===== config.mk =====
export PLATFORM = asap7
export DESIGN_NAME = lsq_mem_sched_flat
export DESIGN_NICKNAME = d
export VERILOG_FILES = /design/src/rtl/lsq_pkg.sv /design/src/rtl/lsq_mem_sched_if.sv /design/src/rtl/lsq_mem_pick.sv /design/src/rtl/lsq_mem_sched.sv /design/src/flat_wrapper.sv
export SDC_FILE = /design/constraint.sdc
export NUM_CORES = 1
export LEC_CHECK = 0
export BUFFER_PORTS_ARGS = -buffer_cell BUFx2_ASAP7_75t_R
export CAP_MARGIN = 10
export CORE_ASPECT_RATIO = 1.1
export CORE_MARGIN = 1
export CORE_UTILIZATION = 35
export CORNER = TC
export CTS_BUF_LIST = BUFx8_ASAP7_75t_R
export DETAILED_ROUTE_END_ITERATION = 7
export HOLD_SLACK_MARGIN = 15.0
export PLACE_DENSITY_LB_ADDON = 0.3
export SYNTH_ARGS = -nofsm -noshare
export SYNTH_HDL_FRONTEND = slang
export SYNTH_HIERARCHICAL = 1
export SYNTH_MINIMUM_KEEP_SIZE = 0
export SYNTH_SLANG_ARGS = --single-unit
export TNS_END_PERCENT = 30

===== constraint.sdc =====
# times in ps, capacitances in fF
create_clock -name clk -period 470 [get_ports clk]
set_input_delay 23.5 -clock clk [delete_from_list [all_inputs] [get_ports clk]]
set_output_delay 23.5 -clock clk [all_outputs]
set_load 2 [all_outputs]

===== src/rtl/lsq_pkg.sv =====
// lsq_pkg: shared FSM state, op encoding and default widths for the LSQ memory scheduler.
package lsq_pkg;
    typedef enum logic [1:0] {IDLE, REQ, WAIT} state_t;
    typedef enum logic {OP_LD = 1'b0, OP_ST = 1'b1} op_t;
    localparam int PC_W_DEF = 32;
    localparam int ADDR_W_DEF = 32;
    localparam int DATA_W_DEF = 32;
    localparam int STARVE_MAX_DEF = 4;
endpackage


===== src/rtl/lsq_mem_sched_if.sv =====
// lsq_mem_sched_if: LSQ offer/done and data-memory request/response signals of the scheduler.
interface lsq_mem_sched_if import lsq_pkg::*; #(
    parameter int PC_W = PC_W_DEF,
    parameter int ADDR_W = ADDR_W_DEF,
    parameter int DATA_W = DATA_W_DEF
);
    logic ldValid, ldReady, stValid, stReady, flush, busy;
    logic [PC_W-1:0] ldPc, stPc, ldDonePc, stDonePc;
    logic [ADDR_W-1:0] ldAddr, stAddr, memAddr;
    logic [DATA_W-1:0] stData, memWdata, memRdata, ldDoneData;
    logic memReq, memWe, memGnt, memRvalid, ldDoneValid, stDoneValid;
    modport slave (
        input ldValid, ldPc, ldAddr, stValid, stPc, stAddr, stData, memGnt, memRvalid, memRdata, flush,
        output ldReady, stReady, memReq, memWe, memAddr, memWdata, ldDoneValid, ldDonePc, ldDoneData,
        stDoneValid, stDonePc, busy
    );
    modport master (
        output ldValid, ldPc, ldAddr, stValid, stPc, stAddr, stData, memGnt, memRvalid, memRdata, flush,
        input ldReady, stReady, memReq, memWe, memAddr, memWdata, ldDoneValid, ldDonePc, ldDoneData,
        stDoneValid, stDonePc, busy
    );
endinterface


===== src/rtl/lsq_mem_pick.sv =====
// lsq_mem_pick: load/store winner select with a saturating counter of loads that overtook a waiting store.
module lsq_mem_pick import lsq_pkg::*; #(
    parameter int STARVE_MAX = STARVE_MAX_DEF
) (
    input  logic clk,
    input  logic rstn,
    input  logic ldValid,
    input  logic stValid,
    input  logic flush,
    input  logic idle,
    input  logic accept,
    output logic pickSt,
    output logic ldReady,
    output logic stReady
);
    logic [3:0] starve_q, starve_d;
    logic ld_elig;
    // A flushed load is not a candidate, so a waiting store takes the slot instead.
    always_comb begin
        ld_elig = ldValid & ~flush;
        pickSt = stValid & (~ld_elig | (starve_q == 4'(STARVE_MAX)));
        ldReady = idle & ld_elig & ~pickSt;
        stReady = idle & pickSt;
        starve_d = starve_q;
        if (accept & pickSt) starve_d = '0;
        else if (accept & stValid & (starve_q != 4'(STARVE_MAX))) starve_d = starve_q + 4'd1;
    end
    always_ff @(posedge clk or negedge rstn)
        if (!rstn) starve_q <= '0;
        else starve_q <= starve_d;
endmodule


===== src/rtl/lsq_mem_sched.sv =====
// lsq_mem_sched: single-port data-memory scheduler; one transaction in flight, done pulses
// registered one cycle after the memory response, wrong-path load responses dropped on flush.
module lsq_mem_sched import lsq_pkg::*; #(
    parameter int PC_W = PC_W_DEF,
    parameter int ADDR_W = ADDR_W_DEF,
    parameter int DATA_W = DATA_W_DEF,
    parameter int STARVE_MAX = STARVE_MAX_DEF
) (
    input logic clk,
    input logic rstn,
    lsq_mem_sched_if.slave bus
);
    state_t state_q, state_d;
    op_t op_q, op_d;
    logic [PC_W-1:0] pc_q, pc_d, ld_pc_q, ld_pc_d, st_pc_q, st_pc_d;
    logic [ADDR_W-1:0] addr_q, addr_d;
    logic [DATA_W-1:0] data_q, data_d, ld_data_q, ld_data_d;
    logic drop_q, drop_d, ld_dv_q, ld_dv_d, st_dv_q, st_dv_d;
    logic idle, accept, pick_st, ld_flush;
    assign idle = state_q == IDLE;
    assign accept = (bus.ldValid & bus.ldReady) | (bus.stValid & bus.stReady);
    lsq_mem_pick #(.STARVE_MAX(STARVE_MAX)) u_pick (
        .clk(clk), .rstn(rstn), .ldValid(bus.ldValid), .stValid(bus.stValid), .flush(bus.flush),
        .idle(idle), .accept(accept), .pickSt(pick_st), .ldReady(bus.ldReady), .stReady(bus.stReady)
    );
    always_comb begin
        state_d = state_q;
        op_d = op_q;
        pc_d = pc_q;
        addr_d = addr_q;
        data_d = data_q;
        drop_d = drop_q;
        ld_dv_d = 1'b0;
        st_dv_d = 1'b0;
        ld_pc_d = ld_pc_q;
        ld_data_d = ld_data_q;
        st_pc_d = st_pc_q;
        ld_flush = bus.flush & (op_q == OP_LD);
        case (state_q)
            IDLE: if (accept) begin
                state_d = REQ;
                op_d = pick_st ? OP_ST : OP_LD;
                pc_d = pick_st ? bus.stPc : bus.ldPc;
                addr_d = pick_st ? bus.stAddr : bus.ldAddr;
                data_d = pick_st ? bus.stData : '0;
            end
            REQ: if (bus.memGnt) begin
                state_d = WAIT;
                drop_d = ld_flush;
            end else if (ld_flush) state_d = IDLE;
            WAIT: begin
                drop_d = drop_q | ld_flush;
                if (bus.memRvalid) begin
                    state_d = IDLE;
                    drop_d = 1'b0;
                    ld_dv_d = (op_q == OP_LD) & ~(drop_q | ld_flush);
                    st_dv_d = op_q == OP_ST;
                    ld_pc_d = ld_dv_d ? pc_q : ld_pc_q;
                    ld_data_d = ld_dv_d ? bus.memRdata : ld_data_q;
                    st_pc_d = st_dv_d ? pc_q : st_pc_q;
                end
            end
            default: state_d = IDLE;
        endcase
    end
    always_ff @(posedge clk or negedge rstn)
        if (!rstn) begin
            state_q <= IDLE;
            op_q <= OP_LD;
            pc_q <= '0;
            addr_q <= '0;
            data_q <= '0;
            drop_q <= 1'b0;
            ld_dv_q <= 1'b0;
            st_dv_q <= 1'b0;
            ld_pc_q <= '0;
            ld_data_q <= '0;
            st_pc_q <= '0;
        end else begin
            state_q <= state_d;
            op_q <= op_d;
            pc_q <= pc_d;
            addr_q <= addr_d;
            data_q <= data_d;
            drop_q <= drop_d;
            ld_dv_q <= ld_dv_d;
            st_dv_q <= st_dv_d;
            ld_pc_q <= ld_pc_d;
            ld_data_q <= ld_data_d;
            st_pc_q <= st_pc_d;
        end
    assign bus.memReq = state_q == REQ;
    assign bus.memWe = op_q == OP_ST;
    assign bus.memAddr = addr_q;
    assign bus.memWdata = data_q;
    assign bus.ldDoneValid = ld_dv_q;
    assign bus.ldDonePc = ld_pc_q;
    assign bus.ldDoneData = ld_data_q;
    assign bus.stDoneValid = st_dv_q;
    assign bus.stDonePc = st_pc_q;
    assign bus.busy = ~idle;
endmodule


===== src/flat_wrapper.sv =====
// flat-port wrapper written by rule: the top's interface ports become plain ports
module lsq_mem_sched_flat import lsq_pkg::*;
#(
    parameter int PC_W = PC_W_DEF,
    parameter int ADDR_W = ADDR_W_DEF,
    parameter int DATA_W = DATA_W_DEF,
    parameter int STARVE_MAX = STARVE_MAX_DEF
)
  (clk, rstn, bus_ldValid, bus_ldPc, bus_ldAddr, bus_stValid, bus_stPc, bus_stAddr, bus_stData, bus_memGnt, bus_memRvalid, bus_memRdata, bus_flush, bus_ldReady, bus_stReady, bus_memReq, bus_memWe, bus_memAddr, bus_memWdata, bus_ldDoneValid, bus_ldDonePc, bus_ldDoneData, bus_stDoneValid, bus_stDonePc, bus_busy);
  lsq_mem_sched_if #(.PC_W(PC_W), .ADDR_W(ADDR_W), .DATA_W(DATA_W)) bus_i ();
  input logic clk;
  input logic rstn;
  input wire logic [$bits(bus_i.ldValid)-1:0] bus_ldValid;
  input wire logic [$bits(bus_i.ldPc)-1:0] bus_ldPc;
  input wire logic [$bits(bus_i.ldAddr)-1:0] bus_ldAddr;
  input wire logic [$bits(bus_i.stValid)-1:0] bus_stValid;
  input wire logic [$bits(bus_i.stPc)-1:0] bus_stPc;
  input wire logic [$bits(bus_i.stAddr)-1:0] bus_stAddr;
  input wire logic [$bits(bus_i.stData)-1:0] bus_stData;
  input wire logic [$bits(bus_i.memGnt)-1:0] bus_memGnt;
  input wire logic [$bits(bus_i.memRvalid)-1:0] bus_memRvalid;
  input wire logic [$bits(bus_i.memRdata)-1:0] bus_memRdata;
  input wire logic [$bits(bus_i.flush)-1:0] bus_flush;
  output wire logic [$bits(bus_i.ldReady)-1:0] bus_ldReady;
  output wire logic [$bits(bus_i.stReady)-1:0] bus_stReady;
  output wire logic [$bits(bus_i.memReq)-1:0] bus_memReq;
  output wire logic [$bits(bus_i.memWe)-1:0] bus_memWe;
  output wire logic [$bits(bus_i.memAddr)-1:0] bus_memAddr;
  output wire logic [$bits(bus_i.memWdata)-1:0] bus_memWdata;
  output wire logic [$bits(bus_i.ldDoneValid)-1:0] bus_ldDoneValid;
  output wire logic [$bits(bus_i.ldDonePc)-1:0] bus_ldDonePc;
  output wire logic [$bits(bus_i.ldDoneData)-1:0] bus_ldDoneData;
  output wire logic [$bits(bus_i.stDoneValid)-1:0] bus_stDoneValid;
  output wire logic [$bits(bus_i.stDonePc)-1:0] bus_stDonePc;
  output wire logic [$bits(bus_i.busy)-1:0] bus_busy;
  assign bus_i.ldValid = bus_ldValid;
  assign bus_i.ldPc = bus_ldPc;
  assign bus_i.ldAddr = bus_ldAddr;
  assign bus_i.stValid = bus_stValid;
  assign bus_i.stPc = bus_stPc;
  assign bus_i.stAddr = bus_stAddr;
  assign bus_i.stData = bus_stData;
  assign bus_i.memGnt = bus_memGnt;
  assign bus_i.memRvalid = bus_memRvalid;
  assign bus_i.memRdata = bus_memRdata;
  assign bus_i.flush = bus_flush;
  assign bus_ldReady = bus_i.ldReady;
  assign bus_stReady = bus_i.stReady;
  assign bus_memReq = bus_i.memReq;
  assign bus_memWe = bus_i.memWe;
  assign bus_memAddr = bus_i.memAddr;
  assign bus_memWdata = bus_i.memWdata;
  assign bus_ldDoneValid = bus_i.ldDoneValid;
  assign bus_ldDonePc = bus_i.ldDonePc;
  assign bus_ldDoneData = bus_i.ldDoneData;
  assign bus_stDoneValid = bus_i.stDoneValid;
  assign bus_stDonePc = bus_i.stDonePc;
  assign bus_busy = bus_i.busy;
  lsq_mem_sched #(.PC_W(PC_W), .ADDR_W(ADDR_W), .DATA_W(DATA_W), .STARVE_MAX(STARVE_MAX)) u_core (.clk(clk), .rstn(rstn), .bus(bus_i));
endmodule

# == After elaboration in Yosys (flattened, before gate mapping) ==
# Index checks and enable logic that the tools add are counted.
# totals
reg_bits,202
latchBits,0
mem_bits_rw,0
romBits,0
inputBits,199
out_inout_bits,167
mem_count,0
# op_classes
addsub,1
n_mul,0
div_mod_pow,0
order_cmp,0
eq_ne,8
n_shift,0
muxes,18
n_bitwise,21
n_reduce_logical,8
# ops
operator,n
$mux W32,3
$and A1 B1 Y1,12
$reduce_and A3 Y1,3
$mux W2,4
$mux W4,2
$mux W1,7
$ne A2 B2 Y1 const B,3
$not A1 Y1,6
$pmux W2 S3,1
$add A4 B1 Y4 const B,1
$eq A4 B3 Y1 const B,1
$ne A4 B3 Y1 const B,1
$reduce_and A2 Y1,2
$reduce_bool A2 Y1,2
$ne A3 B2 Y1 const B,1
$or A1 B1 Y1,3
$eq A2 B1 Y1 const B,1
$eq A2 B2 Y1 const B,1
$logic_not A2 Y1,1
$pmux W1 S2,1

# == Depth between registers and ports, before layout ==
# Gate-level depths: netlist (run 1).
# logic_depth
ltp_word,13
depth_mapped,11
depth_no_buf,9

# == Cells and area by module ==
# Netlist (run 1), hierarchy kept.
# by_module_without_submodules
module,n_inst,cells_per_inst,area_each_um2
lsq_mem_sched,1,959,137.242
lsq_mem_pick,1,33,4.184

# == Worst setup path before layout (run 1) ==
# OpenSTA, ideal clock, no wires.
# synth_path
path_type,register -> register
start,reg u_core.u_pick.starve_q[2]
end,"reg u_core.addr_q[14], in the netlist u_core/bus.memAddr[14]"
arrival_ps,339.5
slack_ps,106.5
stages_incl_launch_ff,12
path_buffers,3
period_less_slack_ps,363.5
cell_sequence,DFFASRHQNx1 -> INVx3 -> AND4x2 -> NOR3x1 -> OA211x2 -> AO22x2 -> BUFx6f -> AND2x4 -> BUFx6f -> BUFx6f -> OA211x2 -> AOI21x1
# synth_between
elab_chain_cells,8
elab_cells_between_ends,11
cone_classes,1 x eq/ne; 1 x mux; 8 x bitwise; 1 x reduce/logical
# synth_rtl
item,line,text
"start, declared",lsq_mem_pick.sv:16,"logic [3:0] starve_q, starve_d;"
"start signal, assigned",lsq_mem_pick.sv:30,else starve_q <= starve_d;
$eq A4 B3 Y1,lsq_mem_pick.sv:21,pickSt = stValid & (~ld_elig | (starve_q == 4'(STARVE_MAX)));
$or A1 B1 Y1,lsq_mem_pick.sv:21,
$and A1 B1 Y1,lsq_mem_pick.sv:21,
$not A1 Y1,lsq_mem_pick.sv:22,ldReady = idle & ld_elig & ~pickSt;
$and A1 B1 Y1,lsq_mem_pick.sv:22,
named net bus_ldReady,flat_wrapper.sv:24,output wire logic [$bits(bus_i.ldReady)-1:0] bus_ldReady;
$and A1 B1 Y1,lsq_mem_sched.sv:21,assign accept = (bus.ldValid & bus.ldReady) | (bus.stValid & bus.stReady);
$or A1 B1 Y1,lsq_mem_sched.sv:21,
named net u_core.accept,lsq_mem_sched.sv:19,"logic idle, accept, pick_st, ld_flush;"
$reduce_and A2 Y1 (no line),--,
"end signal, assigned",lsq_mem_sched.sv:83,addr_q <= addr_d;
"end, declared",lsq_mem_sched.sv:16,"logic [ADDR_W-1:0] addr_q, addr_d;"
# The timed path passes the listed nets, and every way through them passes these cells.
# A chain may end at the register's enable or synchronous reset.

# == Worst setup path in the final report (run 1) ==
# layout_path
start,reg u_core.u_pick.starve_q[2]
end,reg u_core.pc_q[8]
# layout_between
elab_chain_cells,8
elab_cells_between_ends,11
cone_classes,1 x eq/ne; 1 x mux; 8 x bitwise; 1 x reduce/logical
# layout_rtl
item,line,text
$eq A4 B3 Y1 *,lsq_mem_pick.sv:21,
$or A1 B1 Y1 *,lsq_mem_pick.sv:21,
$and A1 B1 Y1 *,lsq_mem_pick.sv:21,
named net u_core.pick_st,lsq_mem_sched.sv:19,
$not A1 Y1,lsq_mem_pick.sv:22,
$and A1 B1 Y1,lsq_mem_pick.sv:22,
$and A1 B1 Y1,lsq_mem_sched.sv:21,
$or A1 B1 Y1,lsq_mem_sched.sv:21,
$reduce_and A2 Y1 (no line),--,
"end signal, assigned",lsq_mem_sched.sv:82,pc_q <= pc_d;
"end, declared",lsq_mem_sched.sv:15,"logic [PC_W-1:0] pc_q, pc_d, ld_pc_q, ld_pc_d, st_pc_q, st_pc_d;"
# The timed path passes the listed nets; every way through them passes the cells marked *.

==> metrics.md, run 1 <==
| Metric | Value |
|---|---|
| Worst skew pair latency | `81 ps` |
| CTS Buffer Depth | `3` |
| Cell row count | `77` |
| Vias in the first global route | `11800` |
| Largest net degree at the start of global routing | `99` |
| GRT Util Overall | `9.19%` |
| Leading cell type in the layout, fill and taps excluded | `BUFx2` |
| Reg2reg start | `u_core/u_pick/starve_q[2]` |
| CTS tree | `done` |
| Worst setup EP type | `flip-flop` |
| Hold path cells | `6` |
| I/O Pins | `366` |
| Critical path type | `reg -> reg` |
| Initial drt markers | `313` |
| FILL cells | `1870` |
| GPL Wtd Cong | `0.567` |
| Clock transition at path regs | `16 ps` |
| Core area | `397 sq um` |
| Mapped Cells | `992` |
| Final Max Slew Viols | `0` |
| Via/cell ratio | `5.95` |
| Setup Viol. Count Final | `0` |
| Syn Area/Cell | `0.143 sq um` |
| Slew @ Worst Pin | `273 ps` |
| LEAKAGE | `174 nW` |
| Register area share after synthesis | `54.1%` |
| DR pass1 iterations | `4` |
| # Max-Cap Violations | `0` |
| Final net count | `2323` |
| Unrepaired setup endpoints after global routing | `false` |
| Synth cell types | `31` |
| Ys Warns | `34` |
| CTS buffer count | `24` |
| Diode count | `0` |
| Starting Density | `35.6%` |
| P per Cell Area | `11500 nW/um^2` |
| Non-filler cells, final | `2289` |
| Area grow syn2layout | `59.5%` |
| Min-Delay Endpoint | `u_core/pc_q[22]` |
| Core Util, Final | `56.8%` |
| Maximum clock frequency | `2.18 GHz` |
| First-pass GRT wire length | `5.88 mm` |
| Die Height | `23.1 um` |
| Total power | `2.59 mW` |
| Worst min path class | `in -> reg` |
| Die span in x | `21.2 um` |
| Total gr overflow | `0` |
| Crit-path max FO | `98` |
| DRC | `0` |
| HPWL Detailed | `2.46 mm` |
| Die area | `489 sq um` |
| CP required | `533 ps` |
| Vias | `13600` |
| Slew margin rel. | `14.7%` |
| Status | `complete, no violations` |
| I/O Buffers | `365` |
| Final setup TNS | `0 ps` |
| R2R Setup Slk | `11 ps` |
| Post-Place Cells | `1662` |
| Crit. Startpoint | `u_core/u_pick/starve_q[2]` |
| Peak supply drop | `0.00330 V` |
| # clock sinks | `202` |
| Ratio of cells with drive above 1 in the final layout | `56.3%` |
| Hold_ws | `18.5 ps` |
| CP Data Arrival Time | `522 ps` |
| CP Launch Type | `flip-flop` |
| Root Driver | `BUFx8` |
| Final hold violations | `0` |
| Tcrit/Tclk final | `97.7%` |
| CTS H-tree lvls | `1` |
| Worst hold path startpoint | `bus_stPc[22]` |
| Final Skew | `5.29 ps` |
| Period minus WS final | `459 ps` |
| Post-route antenna net violation count | `0` |
| Synth Register Bits | `202` |
| FF-to-FF path depth | `11` |
| Routed len/inst | `1.80 um` |
| Most used cells in the layout excluding fill and tap cells | `953 x BUFx2, 243 x INVx1, 202 x DFFASRHQNx1, 202 x TIEHIx1, 132 x NAND2x1` |
| RR Endpoint | `u_core/pc_q[8]` |
| Mapped Area | `141 sq um` |
| Routed WL | `4.13 mm` |
## critical path, stage by stage, from the launching register on
cell and delay, ps:
DFFASRHQNx1 77, INVx3 16, AND4x2 41, OR3x1 22
AND2x2 25, BUFx6f 41, NAND2x1 22, BUFx2 27
OA211x2 36, BUFx2 22, AOI21x1 11, BUFx2 23
## stage by stage
| step | setup WS, ps | cell area (sq um) |
|---|---|---|
| after CTS | 41.6 | 207 |
| after detailed placement | 51.6 | 177 |
| final | 10.8 | 226 |
| after global placement | 62.7 | 177 |
| after floorplan | 106 | 150 |
| after global routing | 9.31 | 226 |
## sequential cells by signal (all words and copies together) (netlist names)
signal	flops
u_core/bus.ldDoneData	32
u_core/bus.ldDonePc	32
u_core/bus.memAddr	32
u_core/bus.memWdata	32
u_core/bus.stDonePc	32
u_core/pc_q	32
u_core/u_pick/starve_q	4
u_core/state_q	2
u_core/bus.ldDoneValid	1
u_core/bus.memWe	1
u_core/bus.stDoneValid	1
u_core/drop_q	1
## report_power, final
| group | internal [mW] | total (mW) | switching [mW] |
|---|---|---|---|
| combinational | 0.633 | 1.23 | 0.594 |
| clock | 0.211 | 0.386 | 0.175 |
| sequential | 0.840 | 0.981 | 0.141 |
## cell families after synthesis
kind of cell	Yosys count	share of synthesized area [%]
buffers and inverters	299	11.4
AO/OA/AOI/OAI	271	20.6
AND/OR/NAND/NOR	218	13.8
flip-flops	202	54.1
other	2	0.0619
## cell type report
cell class / count / area, sq um / share of cell area [%]
flip-flops and latches: 202 / 76.6 / 33.9
tie cells: 202 / 8.84 / 3.92
inverters: 239 / 10.6 / 4.68
multi-input cells: 489 / 48.7 / 21.6
clock buffers: 29 / 5.07 / 2.25
well taps: 154 / 4.49 / 1.99
clock inverters: 8 / 0.365 / 0.162
repair buffers: 966 / 71.1 / 31.5
## timing repair
action | 4_1_cts | 5_1_grt
hold endpoints to repair | 194 | 83
hold buffers | 341 | 249
setup buffers | 0 | 0
## synthesized netlist by cell type, drive strengths merged
library cell  number  area share (%)
INV              239             7.5
DFFASRHQN        202              54
NAND2            132             8.2
AO21              71             4.7
OA211             66             5.4
AOI21             64             5.3
OA21              64             4.6
BUF               60             3.9
AND2              38             2.4
AND3              35             2.2
AND4               5            0.39
NOR2               3            0.19
AO22               2            0.21
OR3                2            0.12
OR5                2            0.18
TIEHI              2           0.062
AO221              1            0.11
AO32               1           0.082
AOI221             1            0.14
NOR3               1            0.11
OAI21              1           0.082
## routing by layer
metal / up-vias / GRT usage (%) / wire length, um
M4: 242 / 4.17 / 495
M3: 987 / 18.4 / 2020
M1: 5145 / - / -
M6: 0 / 0 / 0
M2: 7235 / 19.4 / 1380
M5: 0 / 3.27 / 230
M7: - / 0 / 0
## worst max path at each step
stage | endpoint | slack (ps)
floorplan | u_core/bus.memAddr[14] | 106
global placement | u_core/bus.memWdata[21] | 63
detailed placement | u_core/bus.memWdata[13] | 52
CTS | u_core/bus.memWdata[13] | 42
global route | u_core/bus.memWdata[5] | 9
finish | u_core/pc_q[8] | 11
(Power assumes the default switching activity.)
==> run 2: changes to the inputs <==
--- a/config.mk
+++ b/config.mk
@@ -11,7 +11,7 @@
 export CORE_MARGIN = 1
 export CORE_UTILIZATION = 35
 export CORNER = TC
-export CTS_BUF_LIST = BUFx8_ASAP7_75t_R
+export CTS_BUF_LIST = BUFx2_ASAP7_75t_R
 export DETAILED_ROUTE_END_ITERATION = 7
 export HOLD_SLACK_MARGIN = 15.0
 export PLACE_DENSITY_LB_ADDON = 0.3
==> metrics.md, run 2 (synthesis results as in run 1) <==
| Metric | Value |
|---|---|
| CP Data Arrival Time | `538 ps` |
| Status | `complete, no violations` |
| Buf+Inv Stages, Crit Path | `4` |
| Clock transition at path regs | `27 ps` |
| Vias | `14500` |
| Max incr delay on CP | `80 ps` |
| Slew @ Worst Pin | `264 ps` |
| Design Area, Final | `236 sq um` |
| Largest net degree at the start of global routing | `99` |
| CP required | `547 ps` |
| Leading cell type in the layout, fill and taps excluded | `BUFx2` |
| Ratio of cells with drive above 1 in the final layout | `59.9%` |
| # clock sinks | `202` |
| Reg2reg start | `u_core/u_pick/starve_q[2]` |
| Most used cells in the layout excluding fill and tap cells | `1156 x BUFx2, 236 x INVx1, 202 x DFFASRHQNx1, 202 x TIEHIx1, 132 x NAND2x1` |
| Core Util, Final | `59.3%` |
| Diode count | `0` |
| M3 WL | `2.28 mm` |
| Setup WS post-layout | `8.64 ps` |
| Period minus WS final | `461 ps` |
| Routed len/inst | `1.84 um` |
| Cell Chain, Critical Path | `INVx3 > AND4x2 > OR3x1 > AND3x1 > AO22x2 > AND2x4 > BUFx3 > AND3x1 > BUFx2 > AO21x1 > BUFx2` |
| Peak supply drop | `0.00305 V` |
| Worst setup EP type | `flip-flop` |
| Final net count | `2488` |
| CTS H-tree lvls | `2` |
| DR pass1 iterations | `4` |
| Slowest cell on crit path | `DFFASRHQNx1` |
| GRT Util Overall | `9.32%` |
| Worst skew pair latency | `96 ps` |
| Critical path type | `reg -> reg` |
| Maximum clock frequency | `2.17 GHz` |
| Core area | `397 sq um` |
| Die area | `489 sq um` |
| LEAKAGE | `183 nW` |
| Setup Viol. Count Final | `0` |
| CTS buffer count | `37` |
| Final Max Slew Viols | `0` |
| Initial drt markers | `293` |
| GPL Wtd Cong | `0.567` |
| Crit. Startpoint | `u_core/u_pick/starve_q[2]` |
| I/O Buffers | `365` |
| Cell family with most CP delay | `simple AND/OR/NAND/NOR gates` |
| Cell row count | `77` |
| CTS Buffer Depth | `3` |
| Worst min path class | `in -> reg` |
| CP Launch Type | `flip-flop` |
| Wire length on M4 | `559 um` |
| Die Height | `23.1 um` |
| # Max-Cap Violations | `0` |
| Tcrit/Tclk final | `98.2%` |
| Register area | `76.6 sq um` |
| HPWL Detailed | `2.46 mm` |
| Wl on M2 | `1.45 mm` |
| Final Skew | `11.8 ps` |
| Final hold violations | `0` |
| Area grow syn2layout | `66.6%` |
| Placed Instance Area | `177 sq um` |
| First-pass GRT wire length | `5.93 mm` |
| Die span in x | `21.2 um` |
| Slew margin rel. | `17.4%` |
| Worst hold path startpoint | `bus_memRvalid` |
| Via/cell ratio | `5.88` |
| Crit-path max FO | `70` |
| I/O Pins | `366` |
| Total gr overflow | `0` |
| FILL cells | `1802` |
| DRC | `0` |
| P per Cell Area | `11100 nW/um^2` |
| Post-route antenna net violation count | `0` |
| Starting Density | `35.6%` |
| Pre-CTS worst setup slack | `51.6 ps` |
| Routed WL | `4.54 mm` |
| CTS tree | `done` |
| Root Driver | `BUFx2` |
| Vias in the first global route | `11800` |
| Total power | `2.61 mW` |
| Multi-input gate area | `48.7 sq um` |
run 2: path summary, 6_finish.rpt:
kind                       slack (ps)  cells after the start                 endpoint
min reg2reg                        68                      2  u_core/bus.stDonePc[21]
max in group asynchronous         378                      6  u_core/bus.stDonePc[22]
min in group asynchronous          30                      6   u_core/bus.stDonePc[8]
max reg2reg                         9                     11  u_core/bus.memWdata[13]
min                                24                      7            u_core/drop_q
max                                 9                     11  u_core/bus.memWdata[13]
run 2: routing by layer:
layer / up-vias / share of wire [%] / GRT usage, %
M4: 277 / 12 / 4.60
M7: - / 0.044 / 0
M5: 2 / 5.5 / 3.54
M3: 1119 / 50 / 18.7
M2: 7607 / 32 / 19.1
M1: 5486 / - / -
M6: 2 / 0.022 / 0
run 2: layout make-up:
| cell class | count | share of cell area [%] |
|---|---|---|
| Clock inverter | 10 | 0.248 |
| Multi-Input combinational cell | 489 | 20.7 |
| Inverter | 239 | 4.48 |
| Timing Repair Buffer | 1118 | 34.9 |
| Clock buffer | 51 | 1.58 |
| Tie cell | 202 | 3.75 |
| Sequential cell | 202 | 32.5 |
| Tap cell | 154 | 1.91 |
run 2: per-stage QoR:
step           setup TNS, ps  instances  hold WS, ps
6_report                   0       2465         23.9
5_1_grt                -1.12       2465         15.3
4_1_cts                    0       2068        -41.1
3_5_place_dp               0       1662         45.3
3_3_place_gp               0       1662         46.0
2_1_floorplan              0       1192         2.34
run 2: repair_timing:
item                                   CTS  global route
setup buffers                            0             0
endpoints found under the hold margin  222            97
hold buffers                           345           397
run 2: power breakdown:
group | total (mW) | internal [mW] | leakage (nW) | switching, mW
combinational | 1.33 | 0.701 | 144 | 0.626
clock | 0.299 | 0.112 | 3.99 | 0.187
sequential | 0.980 | 0.836 | 35.2 | 0.144
run 2: worst reg2reg max path: stages (launching register included):
cell,delay (ps)
DFFASRHQNx1,80
INVx3,16
AND4x2,42
OR3x1,23
AND3x1,29
AO22x2,29
AND2x4,64
BUFx3,63
AND3x1,45
BUFx2,20
AO21x1,14
BUFx2,18
==> run 3: changes to the inputs <==
--- a/config.mk
+++ b/config.mk
@@ -8,13 +8,12 @@
 export BUFFER_PORTS_ARGS = -buffer_cell BUFx2_ASAP7_75t_R
 export CAP_MARGIN = 10
 export CORE_ASPECT_RATIO = 1.1
-export CORE_MARGIN = 1
+export CORE_MARGIN = 1.5
 export CORE_UTILIZATION = 35
 export CORNER = TC
 export CTS_BUF_LIST = BUFx2_ASAP7_75t_R
 export DETAILED_ROUTE_END_ITERATION = 7
 export HOLD_SLACK_MARGIN = 15.0
-export PLACE_DENSITY_LB_ADDON = 0.3
 export SYNTH_ARGS = -nofsm -noshare
 export SYNTH_HDL_FRONTEND = slang
 export SYNTH_HIERARCHICAL = 1
==> metrics.md, run 3 (synthesis results as in run 1) <==
| Metric | Value |
|---|---|
| Routed WL | `4.62 mm` |
| Via/cell ratio | `5.83` |
| Peak supply drop | `0.00313 V` |
| GRT Util Overall | `8.90%` |
| Slew @ Worst Pin | `241 ps` |
| Cell Chain, Critical Path | `INVx3 > AND4x2 > OR3x1 > AND2x2 > BUFx6f > NAND2x1 > BUFx2 > OA211x2 > BUFx2 > AOI21x1 > BUFx2` |
| Die Height | `24.1 um` |
| # Max-Cap Violations | `0` |
| Area grow syn2layout | `67.6%` |
| Non-filler cells, final | `2483` |
| Worst skew pair latency | `95 ps` |
| Critical path type | `reg -> reg` |
| Status | `complete, no violations` |
| Worst min path class | `in -> reg` |
| Most used cells in the layout excluding fill and tap cells | `1170 x BUFx2, 236 x INVx1, 202 x DFFASRHQNx1, 202 x TIEHIx1, 132 x NAND2x1` |
| Max incr delay on CP | `76 ps` |
| Leading cell type in the layout, fill and taps excluded | `BUFx2` |
| Final Max Slew Viols | `0` |
| Logic gate share of total power | `50.7%` |
| Unrepaired setup endpoints after global routing | `false` |
| Final setup TNS | `0 ps` |
| I/O Buffers | `365` |
| Clock transition at path regs | `26 ps` |
| Worst setup EP type | `flip-flop` |
| HPWL Detailed | `2.68 mm` |
| CTS tree | `done` |
| Tcrit/Tclk final | `91.8%` |
| I/O Pins | `366` |
| Total gr overflow | `0` |
| Ratio of cells with drive above 1 in the final layout | `60.2%` |
| Diode count | `0` |
| Maximum clock frequency | `2.32 GHz` |
| FILL cells | `1945` |
| Root Driver | `BUFx2` |
| CTS H-tree lvls | `2` |
| Final Skew | `9.82 ps` |
| Period minus WS final | `432 ps` |
| DR pass1 iterations | `4` |
| Cell row count | `77` |
| First-pass GRT wire length | `6.10 mm` |
| Sw Ratio | `36.7%` |
| Starting Density | `35.6%` |
| Setup Viol. Count Final | `0` |
| Post-Place Cells | `1663` |
| Sequential power share | `37.2%` |
| CP Data Arrival Time | `504 ps` |
| CP required | `542 ps` |
| Die span in x | `22.2 um` |
| Largest net degree at the start of global routing | `98` |
| Most used cell, CP | `BUFx2` |
| DRC | `0` |
| # clock sinks | `202` |
| Initial drt markers | `222` |
| Clock share of power | `12.0%` |
| Final hold violations | `0` |
| CTS Buffer Depth | `3` |
| P_int | `1.66 mW` |
| Core area | `397 sq um` |
| Die area | `534 sq um` |
| Vias in the first global route | `11500` |
| Crit-path max FO | `91` |
| CP Launch Type | `flip-flop` |
| CTS buffer count | `38` |
| Total power | `2.63 mW` |
| GPL Wtd Cong | `0.554` |
| Final net count | `2502` |
| Post-route antenna net violation count | `0` |
| Slew margin rel. | `24.5%` |
| Sw Pwr | `0.966 mW` |
| P per Cell Area | `11100 nW/um^2` |
| LEAKAGE | `185 nW` |
| Buf+Inv Stages, Crit Path | `5` |
| Vias | `14500` |
| Cell family with most CP delay | `buffers and inverters` |
| Routed len/inst | `1.86 um` |
| Slowest cell on crit path | `DFFASRHQNx1` |
[run 3: changes by cell type in the layout (fill, tap and decap cells not counted), sizes merged]
cell  previous run  this run
AND2            38        39
BUF           1169      1186
[run 3: layout make-up]
| cell class | count | area [sq um] | share of cell area (%) |
|---|---|---|---|
| timing repair buffer | 1130 | 83.1 | 35.0 |
| sequential | 202 | 76.6 | 32.3 |
| multi-input combinational | 490 | 48.8 | 20.6 |
| inverter | 239 | 10.6 | 4.45 |
| tie | 202 | 8.84 | 3.73 |
| tap | 154 | 4.49 | 1.89 |
| clock buffer | 56 | 4.08 | 1.72 |
| clock inverter | 10 | 0.598 | 0.252 |
[run 3: stage by stage]
stage / util (%) / setup WS [ps] / cell area, sq um / hold WS (ps)
after floorplan: - / 106 / 150 / 2.34
after global placement: 44.6 / 59.8 / 177 / 51.9
after detailed placement: 44.6 / 55.5 / 177 / 52.2
after CTS: 52.1 / 22.7 / 207 / -43.0
after global routing: 59.6 / 33.9 / 237 / 15.2
final: 59.6 / 38.5 / 237 / 27.5
[run 3: power by group through the flow]
stage               sequential, mW  clock [mW]  combinational, mW
finish                       0.979       0.317               1.33
global placement             0.991           0              0.998
global route                 0.993       0.342               1.40
detailed placement           0.992           0               1.00
floorplan                    0.974           0              0.688
CTS                          0.978       0.322               1.16
[run 3: path summary, 6_finish.rpt]
check	from	end	slack, ps	cells after the start
worst max-delay path	u_core/u_pick/starve_q[2]	u_core/pc_q[19]	38	11
min in group asynchronous	rstn	u_core/pc_q[7]	35	6
worst min-delay path	bus_stData[2]	u_core/bus.memWdata[2]	28	7
worst max register to register	u_core/u_pick/starve_q[2]	u_core/pc_q[19]	38	11
worst min register to register	u_core/pc_q[19]	u_core/bus.stDonePc[19]	69	2
max in group asynchronous	rstn	u_core/bus.memAddr[13]	361	6
[run 3: timing repair]
item	in CTS	in global routing
setup buffers	0	2
endpoints found under the setup margin	0	20
endpoints found under the hold margin	228	110
hold buffers	347	404
[run 3: per-layer routing]
metal  up-vias  wire length, um  global-route usage [%]
M6           0                0                       0
M5           0              272                    3.93
M1        5519                -                       -
M4         259              622                    4.98
M3        1115             2220                    16.8
M7           -                0                       0
M2        7595             1510                    18.4
[run 3: worst reg2reg max path, stage delays in order (launching register included)]
cell	delay (ps)
DFFASRHQNx1	76
INVx3	15
AND4x2	41
OR3x1	23
AND2x2	26
BUFx6f	52
NAND2x1	63
BUFx2	24
OA211x2	35
BUFx2	22
AOI21x1	11
BUFx2	22
